==> config.mk <==
export PLATFORM = asap7
export DESIGN_NAME = uart_rx_fifo_flat
export DESIGN_NICKNAME = d
export VERILOG_FILES = /design/src/rtl/uart_rx_fifo_if.sv /design/src/rtl/uart_rx_fifo.sv /design/src/flat_wrapper.sv
export SDC_FILE = /design/constraint.sdc
export NUM_CORES = 1
export LEC_CHECK = 0
export ABC_AREA = 1
export BUFFER_PORTS_ARGS = -buffer_cell BUFx2_ASAP7_75t_R
export CAP_MARGIN = 20
export CORE_MARGIN = 2.5
export CORE_UTILIZATION = 40
export CORNER = WC
export CTS_BUF_LIST = BUFx4_ASAP7_75t_R BUFx8_ASAP7_75t_R BUFx16f_ASAP7_75t_R
export DETAILED_ROUTE_END_ITERATION = 10
export GPL_TIMING_DRIVEN = 0
export PLACE_DENSITY = 0.66
export SYNTH_ARGS = -nofsm -noshare
export SYNTH_HDL_FRONTEND = slang
export SYNTH_SLANG_ARGS = --single-unit
==> constraint.sdc <==
# times in ps, capacitances in fF
create_clock -name clk -period 530 [get_ports clk]
set_clock_uncertainty 5 [all_clocks]
set_input_delay 79.5 -clock clk [delete_from_list [all_inputs] [get_ports clk]]
set_output_delay 79.5 -clock clk [all_outputs]
set_load 2 [all_outputs]
==> src/rtl/uart_rx_fifo_if.sv <==
`default_nettype none
// ============================================================================
//  Module      : uart_rx_fifo_if
//  Description : Receiver-side and consumer-side signal bundle for the
//                uart_rx_fifo byte buffer. The slave modport is the buffer
//                itself; the master modport is the surrounding logic.
//                o_drop_cnt exists only when UART_RX_FIFO_DROPCNT_EN is
//                defined.
//  Revision    : 1.0 - initial release
// ============================================================================
interface uart_rx_fifo_if #(
    parameter int DEPTH = 16
);
    logic [7:0]               i_data;
    logic                     i_rcv;
    logic [7:0]               o_data;
    logic                     o_valid;
    logic                     i_ready;
    logic [$clog2(DEPTH):0]   o_level;
    logic                     o_afull;
    logic                     o_overrun;
    logic                     i_clr_overrun;
`ifdef UART_RX_FIFO_DROPCNT_EN
    logic [7:0]               o_drop_cnt;
`endif

    modport master (
        output i_data,
        output i_rcv,
        output i_ready,
        output i_clr_overrun,
        input  o_data,
        input  o_valid,
        input  o_level,
        input  o_afull,
`ifdef UART_RX_FIFO_DROPCNT_EN
        input  o_drop_cnt,
`endif
        input  o_overrun
    );

    modport slave (
        input  i_data,
        input  i_rcv,
        input  i_ready,
        input  i_clr_overrun,
        output o_data,
        output o_valid,
        output o_level,
        output o_afull,
`ifdef UART_RX_FIFO_DROPCNT_EN
        output o_drop_cnt,
`endif
        output o_overrun
    );
endinterface
`default_nettype wire

==> src/rtl/uart_rx_fifo.sv <==
`default_nettype none
// ============================================================================
//  Module      : uart_rx_fifo
//  Description : Circular byte buffer behind the UART receiver. Captures each
//                one-cycle receive strobe, presents bytes in order on a
//                valid/ready handshake, and raises a sticky overrun flag when
//                a byte arrives with no free slot.
//                Optional feature macro: UART_RX_FIFO_DROPCNT_EN adds an
//                8-bit saturating drop counter on o_drop_cnt.
//  Revision    : 1.0 - initial release
// ============================================================================
module uart_rx_fifo #(
    parameter int DEPTH = 16,
    parameter int AFULL = 12
) (
    input  logic              clk,
    input  logic              rstn,
    uart_rx_fifo_if.slave     bus
);
    localparam int                 c_PTR_W = $clog2(DEPTH);
    localparam logic [c_PTR_W:0]   c_DEPTH = (c_PTR_W + 1)'(DEPTH);
    localparam logic [c_PTR_W:0]   c_AFULL = (c_PTR_W + 1)'(AFULL);

    logic [7:0]          r_mem [DEPTH];
    logic [c_PTR_W-1:0]  r_wptr;
    logic [c_PTR_W-1:0]  r_rptr;
    logic [c_PTR_W:0]    r_level;
    logic                r_overrun;

    logic                w_valid;
    logic                w_full;
    logic                w_pop;
    logic                w_push;
    logic                w_drop;

    // A full buffer still accepts a byte when the head leaves in the same cycle
    assign w_valid = (r_level != '0);
    assign w_full  = (r_level == c_DEPTH);
    assign w_pop   = w_valid & bus.i_ready;
    assign w_push  = bus.i_rcv & (~w_full | w_pop);
    assign w_drop  = bus.i_rcv & w_full & ~w_pop;

    // Byte storage; contents survive reset, only the pointers are cleared
    always_ff @(posedge clk) begin
        if (w_push) begin
            r_mem[r_wptr] <= bus.i_data;
        end
    end

    // Pointers wrap naturally because DEPTH is a power of two
    always_ff @(posedge clk) begin
        if (!rstn) begin
            r_wptr <= '0;
            r_rptr <= '0;
        end else begin
            if (w_push) begin
                r_wptr <= r_wptr + 1'b1;
            end
            if (w_pop) begin
                r_rptr <= r_rptr + 1'b1;
            end
        end
    end

    // Occupancy tracks push/pop; simultaneous push and pop leaves it unchanged
    always_ff @(posedge clk) begin
        if (!rstn) begin
            r_level <= '0;
        end else begin
            case ({w_push, w_pop})
                2'b10:   r_level <= r_level + 1'b1;
                2'b01:   r_level <= r_level - 1'b1;
                default: r_level <= r_level;
            endcase
        end
    end

    // Sticky overrun: a drop in the same cycle as a clear keeps the flag set
    always_ff @(posedge clk) begin
        if (!rstn) begin
            r_overrun <= 1'b0;
        end else if (w_drop) begin
            r_overrun <= 1'b1;
        end else if (bus.i_clr_overrun) begin
            r_overrun <= 1'b0;
        end
    end

`ifdef UART_RX_FIFO_DROPCNT_EN
    logic [7:0] r_drop_cnt;

    // Saturating drop count; a coincident clear restarts counting at this drop
    always_ff @(posedge clk) begin
        if (!rstn) begin
            r_drop_cnt <= 8'h00;
        end else if (w_drop) begin
            if (bus.i_clr_overrun) begin
                r_drop_cnt <= 8'h01;
            end else if (r_drop_cnt != 8'hFF) begin
                r_drop_cnt <= r_drop_cnt + 8'h01;
            end
        end else if (bus.i_clr_overrun) begin
            r_drop_cnt <= 8'h00;
        end
    end

    assign bus.o_drop_cnt = r_drop_cnt;
`endif

    // Head byte is read straight from storage and forced to zero when empty
    assign bus.o_data    = w_valid ? r_mem[r_rptr] : 8'h00;
    assign bus.o_valid   = w_valid;
    assign bus.o_level   = r_level;
    assign bus.o_afull   = (r_level >= c_AFULL);
    assign bus.o_overrun = r_overrun;

endmodule
`default_nettype wire

==> src/flat_wrapper.sv <==
// flat-port wrapper written by rule: the top's interface ports become plain ports
module uart_rx_fifo_flat 
#(
    parameter int DEPTH = 16,
    parameter int AFULL = 12
)
  (clk, rstn, bus_i_data, bus_i_rcv, bus_i_ready, bus_i_clr_overrun, bus_o_data, bus_o_valid, bus_o_level, bus_o_afull, bus_o_overrun);
  uart_rx_fifo_if #(.DEPTH(DEPTH)) bus_i ();
  input  logic clk;
  input  logic rstn;
  input wire logic [$bits(bus_i.i_data)-1:0] bus_i_data;
  input wire logic [$bits(bus_i.i_rcv)-1:0] bus_i_rcv;
  input wire logic [$bits(bus_i.i_ready)-1:0] bus_i_ready;
  input wire logic [$bits(bus_i.i_clr_overrun)-1:0] bus_i_clr_overrun;
  output wire logic [$bits(bus_i.o_data)-1:0] bus_o_data;
  output wire logic [$bits(bus_i.o_valid)-1:0] bus_o_valid;
  output wire logic [$bits(bus_i.o_level)-1:0] bus_o_level;
  output wire logic [$bits(bus_i.o_afull)-1:0] bus_o_afull;
  output wire logic [$bits(bus_i.o_overrun)-1:0] bus_o_overrun;
  assign bus_i.i_data = bus_i_data;
  assign bus_i.i_rcv = bus_i_rcv;
  assign bus_i.i_ready = bus_i_ready;
  assign bus_i.i_clr_overrun = bus_i_clr_overrun;
  assign bus_o_data = bus_i.o_data;
  assign bus_o_valid = bus_i.o_valid;
  assign bus_o_level = bus_i.o_level;
  assign bus_o_afull = bus_i.o_afull;
  assign bus_o_overrun = bus_i.o_overrun;
  uart_rx_fifo #(.DEPTH(DEPTH), .AFULL(AFULL)) u_core (.clk(clk), .rstn(rstn), .bus(bus_i));
endmodule
==> impl_results.md, run 1 <==
- Effective utilization at floorplan: 0.414
- Worst relative slew slack: 0.412
- End point of the critical path: bus_o_data[7]
- Final slew viol count: 0
- Startpoint class of the critical path: flip-flop
- Max capacitance violation total: 0
- Vias in the first global route: 6634
- First drt pass iteration count: 3
- Die height: 21.1 µm
- Number of nets still failing antenna checks after routing: 0
- RSZ-0062 raised after global routing: yes
- Count of different cell masters after synthesis: 25
- Number of clock sinks seen by CTS: 146
- Critical register-to-register path startpoint: u_core.bus.o_level[3]
- Data arrival time of the critical path: between 500 and 600 ps
- Die width: 21.1 µm
- Setup violations, final: 8
- Gp weighted congestion: 0.569
- Maximum number of pins on one net before global-route repair: 17
- Post-detailed-placement cell area: 109 µm²
- DP Wirelength: between 1500 and 2000 µm
- Total negative slack: -656 ps
- Prevailing post-synth register cell: DFFHQNx1_ASAP7_75t_R
- Root buffer cell: BUFx4_ASAP7_75t_R
- Net count, final: between 800 and 900
- Share of Yosys cell area claimed by the top area cell type: 0.410
- Maximum fanout count along the critical path: 6
- Power density relative to cell area: 8650 mW/mm²
- Element type at the critical path end: primary output
- Async SR Flop Fraction: 0
- Clock transition at the registers of the reported paths: ~22 ps
- Worst IR Drop VDD: ~4.1 mV
- Post-synth design cell area: 104 µm²
- Path depth of the worst reg2reg path: 13
- Share of the clock period used by the worst path after layout: 1.17
- Core box area: 251 µm²
- Actual transition at the worst max-transition pin: 188 ps
- Mean instance size in the synthesized netlist: approximately 0.13 µm²
- Critical path start-end classification: reg -> out
- Capturing point of the worst reg2reg path: u_core.bus.o_level[3]
- Die Footprint: 446 µm²
- Share of layout cells above drive strength 1: 0.293
- Violations in the final reports: setup timing
- Row cnt: 58
- Result of the run: complete, but fails checks
- Mean number of vias per cell: 7.44
- Insertion delay of the later-clocked pin in the worst-skew pair: 162 ps
- Worst Setup Slack, final: -89.9 ps
- Count of yosys warnings during synthesis: 1
- Achievable clock frequency: between 1.5 and 2 GHz
- Count of inserted antenna diode cells: 0
- Static leakage: ~1.6 µW
- Number of clock buffers inserted by TritonCTS: 17
- DRC violation count after routing: 0
- Internal reg-to-reg setup slack: 6 ps
- Slowest cell on the critical path: DFFHQNx1_ASAP7_75t_R
- Most instantiated library cell after synthesis: AO21x1_ASAP7_75t_R
- Overall power: 1040 µW
- Wirelength, routed: around 2500 µm
- Global-route wire length before repair: between 3000 and 4000 µm
- Cell types with the largest area share after synthesis: DFFHQNx1_ASAP7_75t_R 41%, AO21x1_ASAP7_75t_R 16%, OAI21x1_ASAP7_75t_R 9.4%
- Ports: 29
- Sequential area share after synthesis: 0.410
- First DRT Iteration DRCs: about 130
- Global-route total usage across every layer: 0.0663
- GRT overflow: 0
- Count of input and output buffers: 19
- CTS tree: built
- Final Hold Fails: 0
- Mapped Nets: between 700 and 800
- Summed area of non-filler cells in the final layout: 121 µm²
- Required @ worst endpoint: ~450 ps
- Top cell types by occurrence after synthesis: 194 x AO21x1_ASAP7_75t_R, 146 x DFFHQNx1_ASAP7_75t_R, 84 x OAI21x1_ASAP7_75t_R
- Stage delay of the slowest cell on the critical path: 80 ps
- Layout area overhead: 16.2%
- Period minus WS final: roughly 620 ps
- Via count: 7315
- Post-synthesis sequential element count: 146
- Post-detailed-route wirelength per cell: around 2.5 µm
- Number of cells produced by synthesis: between 700 and 800
- Cells along the critical path: BUFx6f, INVx5, BUFx12f, BUFx12f, AO21x1, AO21x1, AOI21x1, OAI21x1, AOI21x1, BUFx3
- Hold WC Path Type: in -> reg
- Cell taking the most area after synthesis: DFFHQNx1_ASAP7_75t_R
- Maximum clock path buffer count: 2
- # H-tree levels: 4
==> placed cells by master (no fill, tap or decap), drive strengths merged, types with 10 or more instances in the layout <==
cell,Yosys,routed
OR3,10,10
NOR2,17,18
BUF,66,148
AOI21,49,49
INV,35,44
AO21,194,194
OAI21,84,84
OA21,74,74
DFFHQN,146,146
NAND2,81,81
==> metrics by stage <==
step           setup slack, ps  cells  hold slack [ps]   util
6_report                 -89.9    983             4.19  0.481
4_1_cts                  -90.0    974           0.0990  0.478
2_1_floorplan             4.66    775             82.8      -
5_1_grt                   -108    983           0.0979  0.481
3_3_place_gp             -23.3    910             87.5  0.432
3_5_place_dp             -21.9    910             87.7  0.432
==> critical path: cells and delay by family (launching register included) <==
kind	cells	cell delay, ps
flip-flops	1	80
buffers and inverters	5	142
AO/OA/AOI/OAI	5	147
==> per-layer routing <==
metal  wire length [µm]  GRT usage  vias up  part of all wire
M3                 1180      0.129      372              0.48
M5                   27     0.0115        4             0.011
M1                    -          -     2811                 -
M6                    1          0        0           0.00041
M2                 1020      0.160     4102              0.41
M4                  228     0.0213       26             0.093
M7                    0          0        -                 0
==> registers in the layout, summed over array words and instances, names as in the netlist, named ones only <==
signal,count
u_core.r_rptr,4
u_core.r_mem,128
u_core.bus.o_overrun,1
u_core.bus.o_level,5
u_core.r_wptr,4
==> cells by family (layout without fill, tap and decap cells) <==
kind of cell / count (synthesis) / count (layout) / share of synthesized area
AOI/OAI and AO/OA: 401 / 401 / 0.386
buffers and inverters: 101 / 192 / 0.0868
xor gates and xnor gates: 2 / 2 / 0.00309
and+or+nand+nor: 123 / 124 / 0.111
DFF: 146 / 146 / 0.410
adders and majority gates: 2 / 2 / 0.00393
==> report_power, final <==
part | total, µW | switching [µW] | internal [µW] | leakage [µW]
Clock | 341 | 119 | 222 | 0.156
Combinational | 357 | 186 | 170 | 0.988
Sequential | 346 | 24.1 | 322 | 0.468
==> layout make-up <==
type / instances / area (µm²)
Timing Repair Buffer: 60 / 4.84
Buffer: 66 / 8.44
Tap cell: 116 / 3.38
Multi-Input combinational cell: 529 / 52.5
Sequential cell: 146 / 42.6
Clock buffer: 22 / 6.62
Fill cell: 1234 / 130
Inverter: 35 / 1.66
Clock inverter: 9 / 0.729
==> timing repair <==
item | CTS | global route
pin swaps | 15 | 12
cloned | 4 | 0
resized for setup | 48 | 5
hold buffers | 17 | 6
endpoints found under the hold margin | 77 | 22
endpoints found under the setup margin | 11 | 11
setup buffers | 12 | 3
==> worst min path at each step <==
stage / slack, ps / cells past startpoint / endpoint / from
detailed placement: 88 / 2 / u_core.r_mem[3][2] / u_core.r_mem[3][2]
global route: 0.1 / 3 / u_core.r_mem[12][5] / bus_i_data[5]
global placement: 87 / 2 / u_core.r_mem[11][5] / u_core.r_mem[11][5]
floorplan: 83 / 1 / u_core.r_wptr[3] / u_core.r_wptr[3]
finish: 4 / 3 / u_core.r_mem[12][5] / bus_i_data[5]
CTS: 0.1 / 4 / u_core.bus.o_overrun / rstn
Note: power is estimated with default switching activity, not from simulation.
==> inputs of run 2 (changes only) <==
--- a/config.mk
+++ b/config.mk
@@ -8,13 +8,13 @@
 export ABC_AREA = 1
 export BUFFER_PORTS_ARGS = -buffer_cell BUFx2_ASAP7_75t_R
 export CAP_MARGIN = 20
-export CORE_MARGIN = 2.5
+export CORE_MARGIN = 0.75
 export CORE_UTILIZATION = 40
 export CORNER = WC
 export CTS_BUF_LIST = BUFx4_ASAP7_75t_R BUFx8_ASAP7_75t_R BUFx16f_ASAP7_75t_R
 export DETAILED_ROUTE_END_ITERATION = 10
 export GPL_TIMING_DRIVEN = 0
-export PLACE_DENSITY = 0.66
+export PLACE_DENSITY = 0.64
 export SYNTH_ARGS = -nofsm -noshare
 export SYNTH_HDL_FRONTEND = slang
 export SYNTH_SLANG_ARGS = --single-unit
==> constraint.sdc (replaced) <==
# times in ps, capacitances in fF
create_clock -name clk -period 780 [get_ports clk]
set_clock_uncertainty 5 [all_clocks]
set_input_delay 117 -clock clk [delete_from_list [all_inputs] [get_ports clk]]
set_output_delay 117 -clock clk [all_outputs]
set_load 2 [all_outputs]
==> run 2 against run 1 <==
  * The run now ends clean
  * Final cell count shrank 3.7%
  * Clock-buffer cell count is 1 lower
  * Critical path depth did not move
  * Final area decreased by 3.4%
  * Sequential power decreased by 32%
  * First-iteration DRC count fell by 17%
  * Non-clock buffer count decreased by 38
  * Global-route usage rose by 2.9 points
  * Die area is 30% lower
==> impl_results.md, run 2 (synthesis results as in run 1) <==
- Result of the run: finished clean
- Path depth of the worst reg2reg path: 12 (-1)
- Max capacitance violation total: 0 (unchanged)
- Number of flip-flops under the largest register name: 128 (unchanged)
- First DRT Iteration DRCs: 110 (-17%)
- Required @ worst endpoint: 658 ps (+213 ps)
- Mean number of vias per cell: 7.41 (-0.41%)
- Share of the clock period used by the worst path after layout: 0.949
- Achievable clock frequency: 1.35 GHz
- Element type at the critical path end: primary output
- Die Footprint: 310 µm² (-30%)
- Maximum number of pins on one net before global-route repair: 17 (unchanged)
- Effective utilization at floorplan: 0.405 (-0.00837)
- FF+latch area: 42.6 µm² (unchanged)
- Number of clock buffers inserted by TritonCTS: 17 (unchanged)
- Count of instances resized after the clock tree is built: 0 (-100%)
- Area occupied by multi-input gates: 52.3 µm² (-0.39%)
- Slowest cell on the critical path: DFFHQNx1_ASAP7_75t_R
- Hold path startpoint: bus_i_data[2]
- Startpoint class of the critical path: flip-flop
- Hold WC Path Type: in -> reg
- Worst relative slew slack: 0.389 (-0.0221)
- Global-route total usage across every layer: 0.0951 (+0.0288)
- Ports: 29 (unchanged)
- Most prevalent standard cell on the critical path: BUFx2_ASAP7_75t_R
- Filler cell count in the final layout: 1272 (+3.1%)
- Wirelength, routed: 2330 µm (-5.2%)
- Most frequent standard cell in the layout excluding fill and tap cells: AO21x1_ASAP7_75t_R
- Critical register-to-register path startpoint: u_core.bus.o_level[3]
- Internal reg-to-reg setup slack: 228 ps (+222 ps)
- Power density relative to cell area: 5800 mW/mm² (-33%)
- Net count, final: 831 (-4.5%)
- Count of input and output buffers: 19 (unchanged)
- Maximum fanout count along the critical path: 10 (+4)
- Layout area overhead: 12.3%
- Die height: 17.6 µm (-17%)
- Via count: 7018 (-4.1%)
- Count of inserted antenna diode cells: 0 (unchanged)
- Insertion delay of the later-clocked pin in the worst-skew pair: 160 ps (-2 ps)
- Setup violations, final: 0 (-8)
- CTS tree: built
- Row cnt: 59 (+1.7%)
- # H-tree levels: 4 (unchanged)
- End point of the critical path: bus_o_data[7]
- Critical path start-end classification: reg -> out
- Root buffer cell: BUFx4_ASAP7_75t_R
- Number of nets still failing antenna checks after routing: 0 (unchanged)
- Die width: 17.6 µm (-17%)
- Share of layout cells above drive strength 1: 0.253 (-0.0396)
- Vias in the first global route: 6394 (-3.6%)
- Period minus WS final: around 740 ps
- First drt pass iteration count: 4 (+1)
- RSZ-0062 raised after global routing: no
- Largest register by flop count: u_core.r_mem
- Maximum clock path buffer count: 2 (unchanged)
- Global-route wire length before repair: 3560 µm (-5.1%)
- Commonest non-fill, non-tap cells in the layout: 194 x AO21x1_ASAP7_75t_R, 146 x DFFHQNx1_ASAP7_75t_R, 84 x OAI21x1_ASAP7_75t_R, 74 x NAND2x1_ASAP7_75t_R, 74 x OA21x2_ASAP7_75t_R
- Post-detailed-route wirelength per cell: 2.46 µm (-1.6%)
- Hold WS: 11.2 ps (+7.05 ps)
- Worst IR Drop VDD: 2.32 mV (-44%)
- Stage delay of the slowest cell on the critical path: 74 ps (-6 ps)
- Data arrival time of the critical path: 618 ps (+82 ps)
- Number of clock sinks seen by CTS: 146 (unchanged)
- Static leakage: 1.51 µW (-6.6%)
- Core box area: 256 µm² (+2.1%)
- DP Wirelength: 1680 µm (-2.3%)
- Cells along the critical path: BUFx3, INVx1, BUFx2, BUFx2, AO21x1, AO21x1, AOI21x1, OAI21x1, AOI21x1, BUFx2
- Actual transition at the worst max-transition pin: 195 ps (+7.08 ps)
- Final slew viol count: 0 (unchanged)
- Gp weighted congestion: 0.594 (+4.4%)
- GRT overflow: 0 (unchanged)
- Total negative slack: 0 ps (+656 ps)
- Final Hold Fails: 0 (unchanged)
- DRC violation count after routing: 0 (unchanged)
- Capturing point of the worst reg2reg path: u_core.bus.o_level[3]
- Clock transition at the registers of the reported paths: 23 ps (about the same)
## run 2: final cells by class
type                            instances  share of cell area
Tap cell                              118              0.0295
Inverter                               35              0.0131
Multi-Input combinational cell        528               0.448
Buffer                                 66              0.0641
Timing Repair Buffer                   22              0.0137
Clock inverter                         11              0.0124
Clock buffer                           21              0.0540
Sequential cell                       146               0.365
## run 2: worst min path at each step
stage / to / slack [ps] / cells past startpoint
5_1_grt: u_core.r_mem[13][2] / 6 / 2
4_1_cts: u_core.r_mem[13][2] / 11 / 2
3_5_place_dp: u_core.r_wptr[3] / 89 / 1
6_report: u_core.r_mem[13][2] / 11 / 2
3_3_place_gp: u_core.r_mem[11][6] / 88 / 2
2_1_floorplan: u_core.r_wptr[3] / 83 / 1
## run 2: stage by stage
| stage | setup WS (ps) | utilization | area [µm²] | power (µW) | std cells |
|---|---|---|---|---|---|
| after global routing | 16.1 | 0.455 | 117 | 698 | 947 |
| after floorplan | 255 | - | 104 | 412 | 775 |
| after detailed placement | 214 | 0.424 | 109 | 453 | 912 |
| after global placement | 215 | 0.424 | 109 | 452 | 912 |
| final | 40.2 | 0.455 | 117 | 677 | 947 |
| after CTS | 41.7 | 0.455 | 117 | 679 | 947 |
## run 2: where the power goes
part / switching [µW] / internal (µW) / leakage, µW
registers: 16.0 / 219 / 0.468
logic: 116 / 95.3 / 0.884
clock network: 84.0 / 146 / 0.155
## run 2: layer usage
| metal | global-route usage | vias to the layer above | wire length [µm] |
|---|---|---|---|
| M1 | - | 2733 | - |
| M2 | 0.234 | 3930 | 995 |
| M3 | 0.190 | 321 | 1140 |
| M4 | 0.0232 | 34 | 172 |
| M5 | 0.0150 | 0 | 25 |
| M6 | 0 | 0 | 0 |
| M7 | 0 | - | 0 |
## run 2: timing repair
item,in CTS,in global routing
hold buffers,3,0
setup buffers,0,0
setup endpoints to repair,0,0
hold endpoints to repair,3,0
## run 2: critical path, delay by kind of cell, from the launching register on
kind / cells / cell delay, ps
flip-flops: 1 / 74
buffers and inverters: 5 / 219
AO/OA/AOI/OAI: 5 / 159
==> inputs of run 3 (changes only) <==
--- a/config.mk
+++ b/config.mk
@@ -8,13 +8,15 @@
 export ABC_AREA = 1
 export BUFFER_PORTS_ARGS = -buffer_cell BUFx2_ASAP7_75t_R
 export CAP_MARGIN = 20
+export CELL_PAD_IN_SITES_DETAIL_PLACEMENT = 0
+export CELL_PAD_IN_SITES_GLOBAL_PLACEMENT = 1
 export CORE_MARGIN = 0.75
 export CORE_UTILIZATION = 40
 export CORNER = WC
 export CTS_BUF_LIST = BUFx4_ASAP7_75t_R BUFx8_ASAP7_75t_R BUFx16f_ASAP7_75t_R
 export DETAILED_ROUTE_END_ITERATION = 10
 export GPL_TIMING_DRIVEN = 0
-export PLACE_DENSITY = 0.64
+export PLACE_DENSITY = 0.74
 export SYNTH_ARGS = -nofsm -noshare
 export SYNTH_HDL_FRONTEND = slang
 export SYNTH_SLANG_ARGS = --single-unit
==> run 3 against run 2 <==
  * Global-route usage is 0.16 points higher
  * Routed wire length increased by 3.8%
  * Clock power shrank 8%
  * Fmax decreased by 0.74%
  * First-iteration DRC count up 18%
  * Non-clock buffer count decreased by 1
  * Final cell count fell by 0.11%
  * Sequential power is essentially flat
  * Worst setup slack worse by 5.5 ps
  * Combinational power hardly changed
  * Largest cell class unchanged
  * Largest power group unchanged
==> impl_results.md, run 3 (synthesis results as in run 1) <==
- Worst relative slew slack: 0.344 (-0.0452)
- Most frequent standard cell in the layout excluding fill and tap cells: AO21x1_ASAP7_75t_R
- Final slew viol count: 0 (unchanged)
- Period minus WS final: 745 ps (+5.51 ps)
- M4 wire len: 177 µm (+2.9%)
- Commonest non-fill, non-tap cells in the layout: 194 x AO21x1_ASAP7_75t_R, 146 x DFFHQNx1_ASAP7_75t_R, 84 x OAI21x1_ASAP7_75t_R, 74 x NAND2x1_ASAP7_75t_R, 74 x OA21x2_ASAP7_75t_R
- Power density relative to cell area: 5710 mW/mm² (-1.6%)
- Number of clock sinks seen by CTS: 146 (unchanged)
- Net count, final: 830 (-0.12%)
- Largest register by flop count: u_core.r_mem
- Via count: 7193 (+2.5%)
- Maximum clock path buffer count: 2 (unchanged)
- Ports: 29 (unchanged)
- CTS tree: built
- Worst IR Drop VDD: 3.01 mV (+30%)
- Die Footprint: 310 µm² (unchanged)
- M3 wire length: 1150 µm (+0.70%)
- Data arrival time of the critical path: 623 ps (+6 ps)
- Total negative slack: 0 ps (unchanged)
- Global-route total usage across every layer: 0.0967 (+0.00160)
- DRC violation count after routing: 0 (unchanged)
- Post-route M2 wirelength: 1070 µm (+7.0%)
- Wirelength, routed: 2420 µm (+3.8%)
- First DRT Iteration DRCs: 130 (+18%)
- Max capacitance violation total: 0 (unchanged)
- Share of layout cells above drive strength 1: 0.252 (-0.000902)
- DP Wirelength: 1710 µm (+2.1%)
- Core box area: 256 µm² (unchanged)
- Die height: 17.6 µm (unchanged)
- Startpoint class of the critical path: flip-flop
- RSZ-0062 raised after global routing: no
- Root buffer cell: BUFx4_ASAP7_75t_R
- Element type at the critical path end: primary output
- Required @ worst endpoint: 658 ps (about the same)
- Setup violations, final: 0 (unchanged)
- Row cnt: 59 (unchanged)
- Mean number of vias per cell: 7.60 (+2.6%)
- Internal reg-to-reg setup slack: 231 ps (+3 ps)
- Count of inserted antenna diode cells: 0 (unchanged)
- Hold WC Path Type: in -> reg
- Final Hold Fails: 0 (unchanged)
- Global-route wire length before repair: 3570 µm (+0.14%)
- Hold WS: 13.5 ps (+2.26 ps)
- Critical path start-end classification: reg -> out
- Maximum fanout count along the critical path: 10 (unchanged)
- Number of flip-flops under the largest register name: 128 (unchanged)
- Share of the clock period used by the worst path after layout: 0.956 (+0.00707)
- Achievable clock frequency: 1.34 GHz (-0.74%)
- Post-detailed-route wirelength per cell: 2.56 µm (+3.9%)
- Insertion delay of the later-clocked pin in the worst-skew pair: 160 ps (about the same)
- # H-tree levels: 4 (unchanged)
- Static leakage: 1.49 µW (-1.3%)
- First drt pass iteration count: 2 (-2)
- Effective utilization at floorplan: 0.405 (unchanged)
- Clock transition at the registers of the reported paths: 22 ps (about the same)
- Count of input and output buffers: 19 (unchanged)
- Die width: 17.6 µm (unchanged)
- Result of the run: finished clean
- GRT overflow: 0 (unchanged)
- Number of nets still failing antenna checks after routing: 0 (unchanged)
- Gp weighted congestion: 0.584 (-1.8%)
- Maximum number of pins on one net before global-route repair: 17 (unchanged)
- Number of clock buffers inserted by TritonCTS: 17 (unchanged)
- Actual transition at the worst max-transition pin: 210 ps (+14.4 ps)
- Vias in the first global route: 6154 (-3.8%)
- Layout area overhead: 11.4%
==> run 3: what timing repair did <==
item / 4_1_cts / 5_1_grt
hold buffers: 2 / 0
gates resized for setup: 0 / 0
hold endpoints to repair: 2 / 0
setup buffers: 0 / 0
==> run 3: report_power, final <==
part	total [µW]	internal [µW]	switching (µW)
sequential	236	219	16.3
combinational	213	95.5	117
clock	212	130	81.6
==> run 3: path summary, 6_finish.rpt <==
kind              cells after the start             startpoint               endpoint
setup / recovery                     10              flip-flop          bus_o_data[1]
hold / removal                        2          bus_i_data[5]    u_core.r_mem[13][5]
setup reg to reg                     12  u_core.bus.o_level[3]  u_core.bus.o_level[3]
hold reg to reg                       1       u_core.r_wptr[3]       u_core.r_wptr[3]
==> run 3: critical path, stage by stage (launching register included) <==
cell                  delay (ps)
DFFHQNx1_ASAP7_75t_R          74
BUFx3_ASAP7_75t_R             43
INVx1_ASAP7_75t_R             22
BUFx2_ASAP7_75t_R             51
BUFx2_ASAP7_75t_R             62
AO21x1_ASAP7_75t_R            43
AO21x1_ASAP7_75t_R            41
AOI21x1_ASAP7_75t_R           27
OAI21x1_ASAP7_75t_R           20
AOI21x1_ASAP7_75t_R           31
BUFx2_ASAP7_75t_R             46
==> run 3: layout make-up <==
| type | count | area, µm² |
|---|---|---|
| plain buffers | 66 | 7.48 |
| clock buffers | 20 | 5.61 |
| clock inverters | 12 | 1.21 |
| fillers | 1284 | 141 |
| inverters | 35 | 1.53 |
| multi-input cells | 528 | 52.3 |
| flip-flops and latches | 146 | 42.6 |
| well taps | 118 | 3.44 |
| repair buffers | 21 | 1.53 |
==> run 3: metrics by stage <==
| step | instance area [µm²] | instances | power, µW | util | setup slack (ps) |
|---|---|---|---|---|---|
| after global placement | 109 | 912 | 453 | 0.424 | 207 |
| after detailed placement | 109 | 912 | 454 | 0.424 | 204 |
| after CTS | 116 | 946 | 661 | 0.451 | 36.2 |
| final | 116 | 946 | 661 | 0.451 | 34.6 |
| after global routing | 116 | 946 | 680 | 0.451 | 16.4 |
| after floorplan | 104 | 775 | 412 | - | 255 |
==> run 3: layer usage <==
metal / part of all wire / GRT usage / vias up
M2: 0.44 / 0.245 / 4111
M1: - / - / 2731
M3: 0.47 / 0.185 / 317
M5: 0.012 / 0.0159 / 0
M7: 0 / 0 / -
M4: 0.073 / 0.0271 / 34
M6: 0 / 0 / 0
